File: src/rtl/instruction_fetch.sv
// instruction_fetch: loadable program memory feeding the processador iin port.
// Each word is held on iin for HOLD_CYCLES clocks. The walk stops on HALT_WORD
// or after the last address has been issued.
//
//   state | meaning
//   IDLE  | waiting for start; program memory writable
//   ISSUE | instruction on iin, hold counter running; memory read-only
//   DONE  | halt word reached or memory end passed; writable, restartable
module instruction_fetch #(
  parameter int                DATA_W      = 16,
  parameter int                ADDR_W      = 5,
  parameter int                HOLD_CYCLES = 4,
  parameter logic [DATA_W-1:0] HALT_WORD   = 16'hFFFF
) (
  input  logic              clock,
  input  logic              resetn,
  input  logic              load_en,
  input  logic [ADDR_W-1:0] load_addr,
  input  logic [DATA_W-1:0] load_data,
  input  logic              start,
  input  logic              stop,
  output logic [DATA_W-1:0] iin,
  output logic [ADDR_W-1:0] pc,
  output logic              issue,
  output logic              running,
  output logic              done
);

  typedef enum logic [1:0] {
    IDLE  = 2'd0,
    ISSUE = 2'd1,
    DONE  = 2'd2
  } state_t;

  localparam int               DEPTH     = 1 << ADDR_W;
  localparam logic [7:0]        CNT_LAST  = 8'(HOLD_CYCLES - 1);
  localparam logic [ADDR_W-1:0] LAST_ADDR = '1;

  state_t            state;
  logic [7:0]        cnt;
  logic [DATA_W-1:0] mem [DEPTH];
  logic [ADDR_W-1:0] pc_next;
  logic [DATA_W-1:0] word_first;
  logic [DATA_W-1:0] word_next;
  logic              end_of_prog;
  logic              write_ok;

  // Read ports: first word for start, following word for the end of a hold window.
  always_comb begin
    pc_next     = pc + ADDR_W'(1);
    word_first  = mem[0];
    word_next   = mem[pc_next];
    end_of_prog = (pc == LAST_ADDR) || (word_next == HALT_WORD);
    write_ok    = load_en && (state != ISSUE);
  end

  // Program memory write; contents deliberately survive reset so a program can be rerun.
  always_ff @(posedge clock) begin
    if (write_ok) begin
      mem[load_addr] <= load_data;
    end
  end

  // Sequencer FSM with registered outputs; issue defaults low and pulses on each new word.
  always_ff @(posedge clock or negedge resetn) begin
    if (!resetn) begin
      state   <= IDLE;
      iin     <= '0;
      pc      <= '0;
      cnt     <= '0;
      issue   <= 1'b0;
      running <= 1'b0;
      done    <= 1'b0;
    end else begin
      issue <= 1'b0;
      case (state)
        IDLE, DONE: begin
          // A write in the same cycle as start wins; start must be repeated.
          if (start && !load_en) begin
            if (word_first != HALT_WORD) begin
              state   <= ISSUE;
              iin     <= word_first;
              pc      <= '0;
              cnt     <= '0;
              issue   <= 1'b1;
              running <= 1'b1;
              done    <= 1'b0;
            end else begin
              state   <= DONE;
              iin     <= '0;
              running <= 1'b0;
              done    <= 1'b1;
            end
          end
        end
        ISSUE: begin
          if (stop) begin
            state   <= IDLE;
            iin     <= '0;
            pc      <= '0;
            cnt     <= '0;
            running <= 1'b0;
            done    <= 1'b0;
          end else if (cnt == CNT_LAST) begin
            cnt <= '0;
            if (end_of_prog) begin
              state   <= DONE;
              iin     <= '0;
              running <= 1'b0;
              done    <= 1'b1;
            end else begin
              iin   <= word_next;
              pc    <= pc_next;
              issue <= 1'b1;
            end
          end else begin
            cnt <= cnt + 8'd1;
          end
        end
        default: begin
          state   <= IDLE;
          iin     <= '0;
          pc      <= '0;
          cnt     <= '0;
          running <= 1'b0;
          done    <= 1'b0;
        end
      endcase
    end
  end

endmodule

File: config.mk
export PLATFORM = asap7
export DESIGN_NAME = instruction_fetch
export DESIGN_NICKNAME = d
export VERILOG_FILES = /design/src/rtl/instruction_fetch.sv
export SDC_FILE = /design/constraint.sdc
export NUM_CORES = 1
export LEC_CHECK = 0
export ABC_AREA = 1
export BUFFER_PORTS_ARGS = -buffer_cell BUFx2_ASAP7_75t_R
export CORE_MARGIN = 1
export CORE_UTILIZATION = 60
export CORNER = BC
export DETAILED_ROUTE_END_ITERATION = 8
export PLACE_DENSITY_LB_ADDON = 0.08
export SLEW_MARGIN = 15
export SYNTH_ARGS = -nofsm -noshare
export SYNTH_HDL_FRONTEND = slang
export SYNTH_SLANG_ARGS = --single-unit
export TNS_END_PERCENT = 10
File: constraint.sdc
# times in ps, capacitances in fF
create_clock -name clock -period 510 [get_ports clock]
set_input_delay 51 -clock clock [delete_from_list [all_inputs] [get_ports clock]]
set_output_delay 51 -clock clock [all_outputs]
set_load 2 [all_outputs]
Yosys cells after proc, flatten, opt, wreduce, memory -nomap -nowiden
Memories as Yosys holds them, arrays and structs flattened.
Cells that the tools add are included.
{"block": "classes", "add_sub_neg": 2, "multipliers": 0, "n_div": 0, "order_cmp": 0, "n_eq_ne": 12, "n_shift": 0, "mux": 42, "bitwise_logic": 0, "n_reduce_logical": 10}
{"cell": "$mux 16", "count": 5}
{"cell": "$mux 8", "count": 4}
{"cell": "$pmux 16 s2", "count": 1}
{"cell": "$mux 5", "count": 5}
{"cell": "$eq 16x16->1 const B", "count": 1}
{"cell": "$mux 1", "count": 16}
{"cell": "$ne 16x16->1 const B", "count": 1}
{"cell": "$pmux 8 s2", "count": 1}
{"cell": "$mux 2", "count": 5}
{"cell": "$pmux 5 s2", "count": 1}
{"cell": "$ne 3x3->1 const B", "count": 3}
{"cell": "$add 8x1->8 const B", "count": 1}
{"cell": "$eq 8x2->1 const B", "count": 1}
{"cell": "$pmux 1 s2", "count": 3}
{"cell": "$add 5x1->5 const B", "count": 1}
{"cell": "$eq 5x5->1 const B", "count": 1}
{"cell": "$ne 2x2->1 const B", "count": 2}
{"cell": "$pmux 2 s2", "count": 1}
{"cell": "$reduce_and 2->1", "count": 2}
{"cell": "$reduce_and 4->1", "count": 1}
{"cell": "$reduce_and 3->1", "count": 1}
{"cell": "$eq 2x1->1 const B", "count": 1}
{"cell": "$eq 2x2->1 const B", "count": 1}
{"cell": "$logic_and 1x1->1", "count": 2}
{"cell": "5 further kinds", "count": 5}
{"block": "totals", "regBits": 34, "latch_bits": 0, "mem_bits_rw": 512, "romBits": 0, "in_bits": 26, "word_cells": 74, "n_memories": 1}
{"memory": "mem", "words": 32, "width": 16, "rd": 2, "rd_clocked_by_memory_dff": 0, "write_ports": 1, "line_no": "41", "source": "logic [DATA_W-1:0] mem [DEPTH];"}

Depth between registers and ports, before layout
Gate-level depths: netlist of the first run.
An unclocked memory read counts as a cell.
{"block": "logic_depth", "word_depth": 8, "depth_mapped": 19}

Worst setup path after synthesis of the first run
Ideal clock, no wire load.
{"block": "synth_timing", "kind": "reg-to-reg", "startpoint": "register pc[1]", "endpoint": "register pc[1]", "setup_time_ps": 15.1, "t_arrival_ps": 298.6, "required_time_ps": 494.9, "slack_ps": 196.3, "stages_incl_launch_ff": 19, "path_buffers": 4, "cell_sequence": "DFFASRHQNx1 BUFx6f BUFx6f INVx4 NAND2x1 BUFx3 BUFx4f OAI22x1 OAI21x1 AOI21x1 OAI21x1 NAND2x1 NAND2x1 NOR2x1 NAND2x1 OAI21x1 AOI21x1 NAND2x1 NAND2x1"}
{"block": "synth_via", "elab_chain_len": 6}
{"element": "from (decl)", "line_no": "23", "source": "output logic [ADDR_W-1:0] pc,"}
{"element": "from (signal assigned)", "line_no": "113", "source": "pc <= pc_next;"}
{"element": "$add 5x1->5", "line_no": "50", "source": "pc_next = pc + ADDR_W'(1);"}
{"element": "$mem_v2 32x16"}
{"element": "$eq 16x16->1", "line_no": "53", "source": "end_of_prog = (pc == LAST_ADDR) || (word_next == HALT_WORD);"}
{"element": "$logic_or 1x1->1", "line_no": "53"}
{"element": "$ne 3x3->1 (no source line)"}
{"element": "$reduce_and 4->1 (no source line)"}
Several ways; a longest one is shown, not always the timed one. The select of a mux whose other input is x is not followed.
A chain may end at the register's enable or synchronous reset.

Final worst setup path of the first run
{"block": "layout_timing", "startpoint": "register pc[0]", "endpoint": "register iin[12]"}
{"block": "layout_via", "elab_chain_len": 8}
{"element": "$add 5x1->5", "line_no": "50"}
{"element": "$mem_v2 32x16"}
{"element": "$eq 16x16->1", "line_no": "53"}
{"element": "$logic_or 1x1->1", "line_no": "53"}
{"element": "$mux 16 (*)", "line_no": "106", "source": "if (end_of_prog) begin"}
{"element": "$mux 16 (*)", "line_no": "104", "source": "end else if (cnt == CNT_LAST) begin"}
{"element": "$mux 16 (*)", "line_no": "97", "source": "if (stop) begin"}
{"element": "$pmux 16 s2 (*)", "line_no": "76", "source": "case (state)"}
{"element": "to (signal assigned)", "line_no": "82", "source": "iin <= word_first;"}
{"element": "to (signal assigned)", "line_no": "112", "source": "iin <= word_next;"}
{"element": "to (decl)", "line_no": "22", "source": "output logic [DATA_W-1:0] iin,"}
Mark *: on every way between the ends. The rest lies on a longest branch, timed or not. The select of a mux whose other input is x is not followed.

==> results.toml, run 1 <==
[drt]
drcViolationCount = 0
route.vias.total = 31593
drt_wl_total_mm = 10.8
detail_route.vias_per_cell = 8.20
dr.first_iter.drc_count = 491
ant_nets = 0
firstDrtPassIters = 4
routedWlPerCell_um = 2.79

[logic_synthesis]
synth-seq-area-share = 0.352
ys_ff_latch = 544
syn_area_sq_um = 459
ys.warnings.count = 1
synth-main-ff-cell = "DFFHQNx1"
syn_area_per_cell_sq_um = 0.125
syn_inst = 3674
async_flop_share = 0.0588
synth_cell_types = 34

[floorplanning]
core_area_sq_um = 760
chipWidth_um = 29.7
initial_core_util = 0.604
die-height_um = 29.7
rows = 102
ios = 50
die_area_sq_um = 879

[setup_path]
cp.required_ps = 568
slowest_delay_ps = 70
cp.arrival_ps = 506
critical_path_class = "reg2reg"
path_delay_family = "simple AND/OR/NAND/NOR gates"
path_cells = "NOR2x2 > NOR2x1 > NOR2x2 > BUFx6f > AOI21x1 > OAI21x1 > AOI21x1 > NOR2x1 > NOR2x1 > NAND2x1 > NOR2x1 > AOI21x1 > BUFx6f > NAND3x1 > AOI21x1"
cp_slowest_cell = "DFFASRHQNx1"
worst-path-buf-inv = 2
start_kind = "flip-flop"
endpoint_kind = "flip-flop"
path_max_fanout = 19

[power]
power_mw = 8.39
cellLeakagePower_nw = 286
ir_drop_uv = 6520
p_per_area_nw_per_um2 = 17900

[sta]
setup_violations = 0
hold_viol = 0
timing.final.crit_share = 0.879
rsz0062_at_grt = "false"
fin_ws_ps = 61.8
setup-tns-final_ps = 0
fin_skew_ps = 12.5
slew_headroom = 0.166
maxSlewViolCount = 0
worst_pin_slew_ps = 267
max_freq_mhz = 2230
fin_crit_ps = 448

[clocking]
post_cts_resized = 0
clk_latency_ps = 82
clockBufferDepth = 3
htreeDepth = 1
cts_made_buffers = 29
clkSinkCount = 544
root_buffer = "BUFx8"
path_clk_slew_ps = 18
cts_tree = "built"

[finish]
final_cells = 3855
fin_area_sq_um = 469
area.growth.synth_to_final_pct = 2.30
multi_input_area_sq_um = 264
regArea_sq_um = 161
drive_gt1_frac = 0.183
fillers = 4001
antenna_cells = 0
nNetsFinal = 3605

[job]
cap_viol_max_count = 0

[placed_design]
dp_hpwl_mm = 7.24
portBuffers = 49
numPlacedInstances = 3800
pre_cts_ws_ps = 81.2
place_area_sq_um = 457
routabilityCongestion = 0.603

[grt]
grt_pass1_vias = 27905
grt_start_max_net_pins = 61
grt_usage = 0.144
overflow = 0
grt_first_pass_wirelength_mm = 16.2

[hold_path]
hp-class = "in2async"

[outcome]
status = "complete, no violations"
==> layer usage <==
layer  GRT usage  wire, um
M4        0.0252      1210
M3         0.297      5240
M2         0.362      4140
M5        0.0160       152
M7             0         0
M6             0         5
==> area by class of cell <==
class                   instances  area share
flip-flops and latches        544       0.344
well taps                     256      0.0159
clock buffers                  45      0.0242
repair buffers                141      0.0292
clock inverters                 6    0.000901
inverters                     215      0.0202
multi-input cells            2616       0.563
tie cells                      32     0.00298
==> cell families (layout without fill, tap and decap cells) <==
logic type / count (synthesis) / in the layout / share of synthesized area
DFF: 544 / 544 / 0.352
AOI/OAI and AO/OA: 1189 / 1189 / 0.287
and+or+nand+nor: 1420 / 1420 / 0.286
buffers and inverters: 513 / 407 / 0.0729
xor gates and xnor gates: 7 / 7 / 0.00245
other: 1 / 32 / 0.0000953
==> report_power, final <==
part	switching (mW)	internal, mW
registers	0.451	2.52
logic	2.50	1.72
clock network	0.578	0.628
total	3.52	4.87
==> worst reg2reg max path, stage delays in order (launching register included) <==
cell and delay (ps):
DFFASRHQNx1 70, NOR2x2 41, NOR2x1 28, NOR2x2 47, BUFx6f 44, AOI21x1 23, OAI21x1 14, AOI21x1 13
NOR2x1 14, NOR2x1 15, NAND2x1 13, NOR2x1 15, AOI21x1 38, BUFx6f 33, NAND3x1 12, AOI21x1 10
==> cells in the final DEF (no fill, tap or decap), types with 4 or more instances in the layout <==
master,netlist,routed
AND2x2,8,8
AND3x1,24,24
AO21x1,97,97
AOI21x1,238,238
AOI22x1,38,38
BUFx12,0,5
BUFx16f,0,26
BUFx2,225,59
BUFx3,42,56
BUFx4f,13,4
BUFx6f,12,31
DFFASRHQNx1,32,32
DFFHQNx1,512,512
INVx1,213,213
INVx3,0,4
NAND2x1,532,530
NAND3x1,16,16
NOR2x1,761,760
NOR3x1,71,71
OA21x2,444,444
OAI21x1,329,329
OAI22x1,38,38
TIEHIx1,1,32
XOR2x2,6,6
==> registers in the layout, indices dropped and copies added (netlist names) <==
| name | count |
|---|---|
| state | 2 |
| pc | 5 |
| iin | 16 |
| issue | 1 |
| mem | 512 |
| cnt | 8 |
==> synth_stat cells (2+ instances only) <==
cell / instances / area, sq um
AND2x2: 8 / 0.700
NOR3x1: 71 / 11.4
XOR2x2: 6 / 0.962
BUFx2: 225 / 16.4
DFFASRHQNx1: 32 / 12.1
OAI22x1: 38 / 5.54
BUFx3: 42 / 3.67
OR4x1: 2 / 0.204
OA21x2: 444 / 45.3
AOI21x1: 238 / 27.8
NOR2x1: 761 / 66.6
AO21x1: 97 / 8.49
BUFx4f: 13 / 1.52
INVx1: 213 / 9.32
DFFHQNx1: 512 / 149
OR5x1: 3 / 0.350
NAND2x1: 532 / 46.5
OAI21x1: 329 / 38.4
BUFx4: 4 / 0.408
AOI22x1: 38 / 5.54
NAND3x1: 16 / 2.57
AND3x1: 24 / 2.10
BUFx6f: 12 / 1.75
AO22x1: 3 / 0.394
BUFx5: 2 / 0.233
==> per-stage QoR <==
step	hold slack [ps]	util
after floorplan	34.1	-
final	1.34	0.618
after detailed placement	45.2	0.602
after CTS	0.109	0.618
after global routing	0.269	0.618
after global placement	45.3	0.602
==> final timing paths <==
path | startpoint | end | slack [ps] | cells past startpoint
setup / recovery | pc[0]$_DFFE_PN0P_ | iin[12]$_DFFE_PN0P_ | 62 | 15
hold / removal | resetn | iin[14]$_DFFE_PN0P_ | 1 | 2
setup reg to reg | pc[0]$_DFFE_PN0P_ | iin[12]$_DFFE_PN0P_ | 62 | 15
hold reg to reg | mem[26][9]$_DFFE_PP_ | mem[26][9]$_DFFE_PP_ | 46 | 2
max in group asynchronous | resetn | iin[13]$_DFFE_PN0P_ | 458 | 3
min in group clock | load_data[12] | mem[3][12]$_DFFE_PP_ | 12 | 2
==> timing repair <==
action,in CTS,in global routing
endpoints found under the hold margin,33,0
setup buffers,0,0
hold buffers,4,0
(Power assumes the default switching activity.)
==> inputs of run 2 (changes only) <==
--- a/config.mk
+++ b/config.mk
@@ -11,6 +11,8 @@
 export CORE_UTILIZATION = 60
 export CORNER = BC
 export DETAILED_ROUTE_END_ITERATION = 8
+export HOLD_SLACK_MARGIN = 3.0
+export MAX_ROUTING_LAYER = M5
 export PLACE_DENSITY_LB_ADDON = 0.08
 export SLEW_MARGIN = 15
 export SYNTH_ARGS = -nofsm -noshare
==> run 2 against run 1 <==
Global-route usage rose by 4.6 points. Combinational power about the same. Largest power group unchanged. Worst setup slack worse by 2.5 ps. Cell area grew 0.17%.
==> results.toml, run 2 (same netlist as run 1, synthesis figures left out) <==
[drt]
highest_layer = "M5"
detail_route.vias_per_cell = 8.17
drt-m2-wl_mm = 4.24
firstDrtPassIters = 4
drt_wl_total_mm = 10.9
wl_m3_mm = 5.39
route.vias.total = 31576
dr_wl_m4_mm = 1.14
ant_nets = 0
dr.first_iter.drc_count = 462
routedWlPerCell_um = 2.83
drcViolationCount = 0

[clocking]
path_clk_slew_ps = 15
clockBufferDepth = 3
clk_latency_ps = 82
post_cts_resized = 0
root_buffer = "BUFx8"
htreeDepth = 1
cts_made_buffers = 29
cts_setup_buffers = 0
clkSinkCount = 544
cts_tree = "built"

[finish]
area.growth.synth_to_final_pct = 2.48
reg_top3 = "mem x512, iin x16, cnt x8"
layout_commonest_cell = "NOR2x1"
utilization = 0.619
drive_gt1_frac = 0.185
fillers = 3971
final_cell_mix = "NOR2x1, NAND2x1, DFFHQNx1"
antenna_cells = 0
largest_reg_flops = 512
nNetsFinal = 3617
regMostFlops = "mem"

[sta]
hold_viol = 0
worst_pin_slew_ps = 249
fin_crit_ps = 451
fin_skew_ps = 13.1
slew_headroom = 0.223
setup-tns-final_ps = 0
maxSlewViolCount = 0
setup_violations = 0
max_freq_mhz = 2220
timing.final.crit_share = 0.884
rsz0062_at_grt = "false"

[power]
power_mw = 8.35
cellLeakagePower_nw = 288
p_per_area_nw_per_um2 = 17800
ir_drop_uv = 8330

[grt]
grt_usage = 0.190
grt_first_pass_wirelength_mm = 16.3
overflow = 0
grt_start_max_net_pins = 60
grt_pass1_vias = 28108

[hold_path]
hp-class = "in2async"

[placed_design]
routabilityCongestion = 0.652
portBuffers = 49
dp_hpwl_mm = 7.28

[setup_path]
start_kind = "flip-flop"
cp.required_ps = 572
critical_path_class = "reg2reg"
endpoint_kind = "flip-flop"
cp.arrival_ps = 512
path_max_fanout = 44

[floorplanning]
core_area_sq_um = 760
chipWidth_um = 29.7
initial_core_util = 0.604
rows = 102
die_area_sq_um = 879
die-height_um = 29.7
ios = 50

[outcome]
status = "complete, no violations"

[job]
cap_viol_max_count = 0
-- run 2: through the flow --
stage	cell area, sq um	hold WS, ps	setup slack (ps)	instances
2_1_floorplan	460	34.1	196	3705
3_3_place_gp	458	45.3	86.8	3811
3_5_place_dp	458	45.2	84.7	3811
4_1_cts	470	6.40	80.2	3863
5_1_grt	470	8.27	57.4	3863
6_report	470	8.70	59.3	3863
-- run 2: worst max-delay path, stage by stage, from the launching register on --
cell and delay [ps]:
DFFASRHQNx1 68, NOR2x2 33, BUFx3 51, AOI22x1 31, AOI21x1 12, OAI21x1 14, AOI21x1 11, NOR2x1 15
NOR2x1 14, NAND2x1 11, NOR2x1 13, AOI21x1 28, BUFx3 37, NAND3x1 12, AOI21x1 10
-- run 2: metal layers --
metal,vias up,track usage
M1,11723,-
M2,17837,0.362
M3,1898,0.305
M4,118,0.0256
M5,0,0.0155
M6,0,-
M7,-,-
-- run 2: repair_timing --
| action | in CTS | in global routing |
|---|---|---|
| setup endpoints to repair | 0 | 0 |
| hold buffers | 5 | 0 |
| endpoints found under the hold margin | 33 | 0 |
-- run 2: cell type report --
type | count | area, sq um | share of cell area
Multi-Input combinational cell | 2616 | 264 | 0.562
Inverter | 215 | 9.49 | 0.0202
Sequential cell | 544 | 161 | 0.343
Clock inverter | 4 | 0.262 | 0.000558
Tie cell | 32 | 1.40 | 0.00298
Tap cell | 256 | 7.46 | 0.0159
Clock buffer | 43 | 11.0 | 0.0234
Timing Repair Buffer | 153 | 15.0 | 0.0320
-- run 2: final timing paths --
path | from | to | slack (ps) | cells past startpoint
max | pc[0]$_DFFE_PN0P_ | iin[13]$_DFFE_PN0P_ | 59 | 14
min | resetn | iin[4]$_DFFE_PN0P_ | 9 | 3
max reg2reg | pc[0]$_DFFE_PN0P_ | iin[13]$_DFFE_PN0P_ | 59 | 14
min reg2reg | mem[26][6]$_DFFE_PP_ | mem[26][6]$_DFFE_PP_ | 46 | 2
max in group asynchronous | resetn | iin[11]$_DFFE_PN0P_ | 447 | 4
min in group clock | load_data[12] | mem[3][12]$_DFFE_PP_ | 12 | 2
-- run 2: where the power goes --
| part | internal [mW] | switching (mW) | total, mW |
|---|---|---|---|
| clock | 0.608 | 0.567 | 1.18 |
| sequential | 2.52 | 0.454 | 2.98 |
| combinational | 1.71 | 2.49 | 4.20 |
| total | 4.84 | 3.51 | 8.35 |
==> inputs of run 3 (changes only) <==
--- a/config.mk
+++ b/config.mk
@@ -5,7 +5,6 @@
 export SDC_FILE = /design/constraint.sdc
 export NUM_CORES = 1
 export LEC_CHECK = 0
-export ABC_AREA = 1
 export BUFFER_PORTS_ARGS = -buffer_cell BUFx2_ASAP7_75t_R
 export CORE_MARGIN = 1
 export CORE_UTILIZATION = 60
==> run 3 against run 2 <==
Cell count down 27%. Critical path depth decreased by 3. Via count fell by 23%. Largest cell class unchanged.
==> results.toml, run 3 <==
[drt]
firstDrtPassIters = 4
dr.first_iter.drc_count = 636
drt_wl_total_mm = 8.06
route.vias.total = 24266
ant_nets = 0
routedWlPerCell_um = 2.87
detail_route.vias_per_cell = 8.65
drcViolationCount = 0

[sta]
timing.final.crit_share = 0.894
maxSlewViolCount = 0
fin_ws_ps = 54.2
slew_headroom = 0.437
worst_pin_slew_ps = 180
setup_violations = 0
fin_crit_ps = 456
rsz0062_at_grt = "false"
hold_viol = 0
max_freq_mhz = 2190
fin_skew_ps = 10.1
setup-tns-final_ps = 0

[power]
ir_drop_uv = 4650
cellLeakagePower_nw = 225
p_per_area_nw_per_um2 = 18100

[grt]
grt-busiest-layer = "M2"
grt_usage = 0.174
use_m2 = 0.335
grt_util_m3 = 0.274
grt_first_pass_wirelength_mm = 12.1
overflow = 0
use_m4 = 0.0253
grt_start_max_net_pins = 84
grt_pass1_vias = 21127

[floorplanning]
initial_core_util = 0.610
chipWidth_um = 26.6
rows = 90
ios = 50
core_area_sq_um = 597
die-height_um = 26.6
die_area_sq_um = 709

[finish]
area.growth.synth_to_final_pct = 1.42
nNetsFinal = 2632
regMostFlops = "mem"
drive_gt1_frac = 0.229
largest_reg_flops = 512
final_cell_mix = "AO21x1, NOR2x1, DFFHQNx1"
reg_top3 = "mem x512, iin x16, cnt x8"
antenna_cells = 0
layout_commonest_cell = "AO21x1"

[clocking]
htreeDepth = 1
cts_hold_repair.buffers = 6
cts_made_buffers = 28
cts_tree = "built"
clockBufferDepth = 3
clkSinkCount = 544
post_cts_resized = 0
root_buffer = "BUFx8"
path_clk_slew_ps = 17
clk_latency_ps = 79
cts_setup_buffers = 0

[placed_design]
dp_hpwl_mm = 5.07
routabilityCongestion = 0.644
portBuffers = 49
pre_cts_ws_ps = 77.8

[logic_synthesis]
yosysTopAreaCell = "DFFHQNx1"
ys.warnings.count = 1
synthXorXnorAreaFrac = 0.00264
syn_area_sq_um = 364
synth_compound_area_frac = 0.277
synthTopCellsByCount = "AO21x1, NOR2x1, DFFHQNx1"
synth_comb_area_leader = "compound AO/OA/AOI/OAI gates"
yosysMostFrequentCell = "AO21x1"
ys_ff_latch = 544
synth-seq-area-share = 0.443
syn_inst = 2710
syn_area_per_cell_sq_um = 0.134
netlist.area_leader.share = 0.410
async_flop_share = 0.0588
synthSimpleGateAreaFrac = 0.218
synth_cell_types = 40
synth_area_leaders = "DFFHQNx1, AO21x1, NOR2x1"
synth-adder-area-share = 0
synth-main-ff-cell = "DFFHQNx1"

[setup_path]
cp.required_ps = 580
endpoint_kind = "flip-flop"
path_max_fanout = 83
slowest_delay_ps = 78
cp.arrival_ps = 525
critical_path_class = "reg2reg"
cp_common_cell = "OR4x1"
start_kind = "flip-flop"
cp_slowest_cell = "DFFASRHQNx1"
path_cells = "BUFx6f > AND2x2 > OA21x2 > OA31x2 > OR4x1 > AND4x1 > OR4x1 > OR4x1 > OA31x2 > AO221x1 > OA21x2"

[outcome]
status = "complete, no violations"

[hold_path]
hp-class = "in2reg"

[job]
cap_viol_max_count = 0
-- run 3: cells by family (layout without fill, tap and decap cells) --
family          Yosys count  after routing
compound gates          951            951
xor+xnor                  6              6
buf+inv                 314            197
flops                   544            544
other cells               1             32
simple gates            894            894
-- run 3: cell type report --
| class | count | area [sq um] |
|---|---|---|
| Clock buffer | 40 | 10.0 |
| Fill cell | 2941 | 228 |
| Timing Repair Buffer | 76 | 6.37 |
| Tie cell | 32 | 1.40 |
| Tap cell | 180 | 5.25 |
| Sequential cell | 544 | 161 |
| Inverter | 73 | 3.22 |
| Clock inverter | 8 | 0.554 |
| Multi-Input combinational cell | 1851 | 181 |
-- run 3: through the flow --
| step | cell area, sq um | std cells | total power [mW] | utilization | hold WS (ps) |
|---|---|---|---|---|---|
| floorplan | 365 | 2741 | 5.38 | - | 34.1 |
| finish | 369 | 2804 | 6.68 | 0.619 | 6.04 |
| global placement | 358 | 2750 | 5.58 | 0.600 | 38.6 |
| detailed placement | 358 | 2750 | 5.60 | 0.600 | 38.8 |
| global route | 369 | 2804 | 6.85 | 0.619 | 4.68 |
| CTS | 369 | 2804 | 6.68 | 0.619 | 3.78 |
-- run 3: path summary, 6_finish.rpt --
path | start | end | slack (ps) | cells past startpoint
min in group asynchronous | resetn | iin[14]$_DFFE_PN0P_ | 7 | 3
setup / recovery | pc[1]$_DFFE_PN0P_ | iin[14]$_DFFE_PN0P_ | 54 | 11
max in group asynchronous | resetn | cnt[0]$_DFFE_PN0P_ | 451 | 4
setup reg to reg | pc[1]$_DFFE_PN0P_ | iin[14]$_DFFE_PN0P_ | 54 | 11
hold reg to reg | iin[4]$_DFFE_PN0P_ | iin[4]$_DFFE_PN0P_ | 39 | 1
hold / removal | load_en | issue$_DFF_PN0_ | 6 | 4
-- run 3: critical path: cells and delay by family (launching register included) --
| kind | cells | cell delay (ps) |
|---|---|---|
| compound gates | 5 | 120 |
| simple gates | 5 | 151 |
| flops | 1 | 78 |
| buf+inv | 1 | 35 |
-- run 3: metal layers --
metal  up-vias  wire length [um]
M3        1561              3880
M2       13525              3180
M6           0                 0
M1        9102                 -
M4          78               890
M5           0               100
M7           -                 0
-- run 3: report_power, final --
group / switching [mW] / internal, mW / total [mW]
logic: 0.804 / 1.26 / 2.06
registers: 0.553 / 2.96 / 3.51
clock network: 0.557 / 0.553 / 1.11
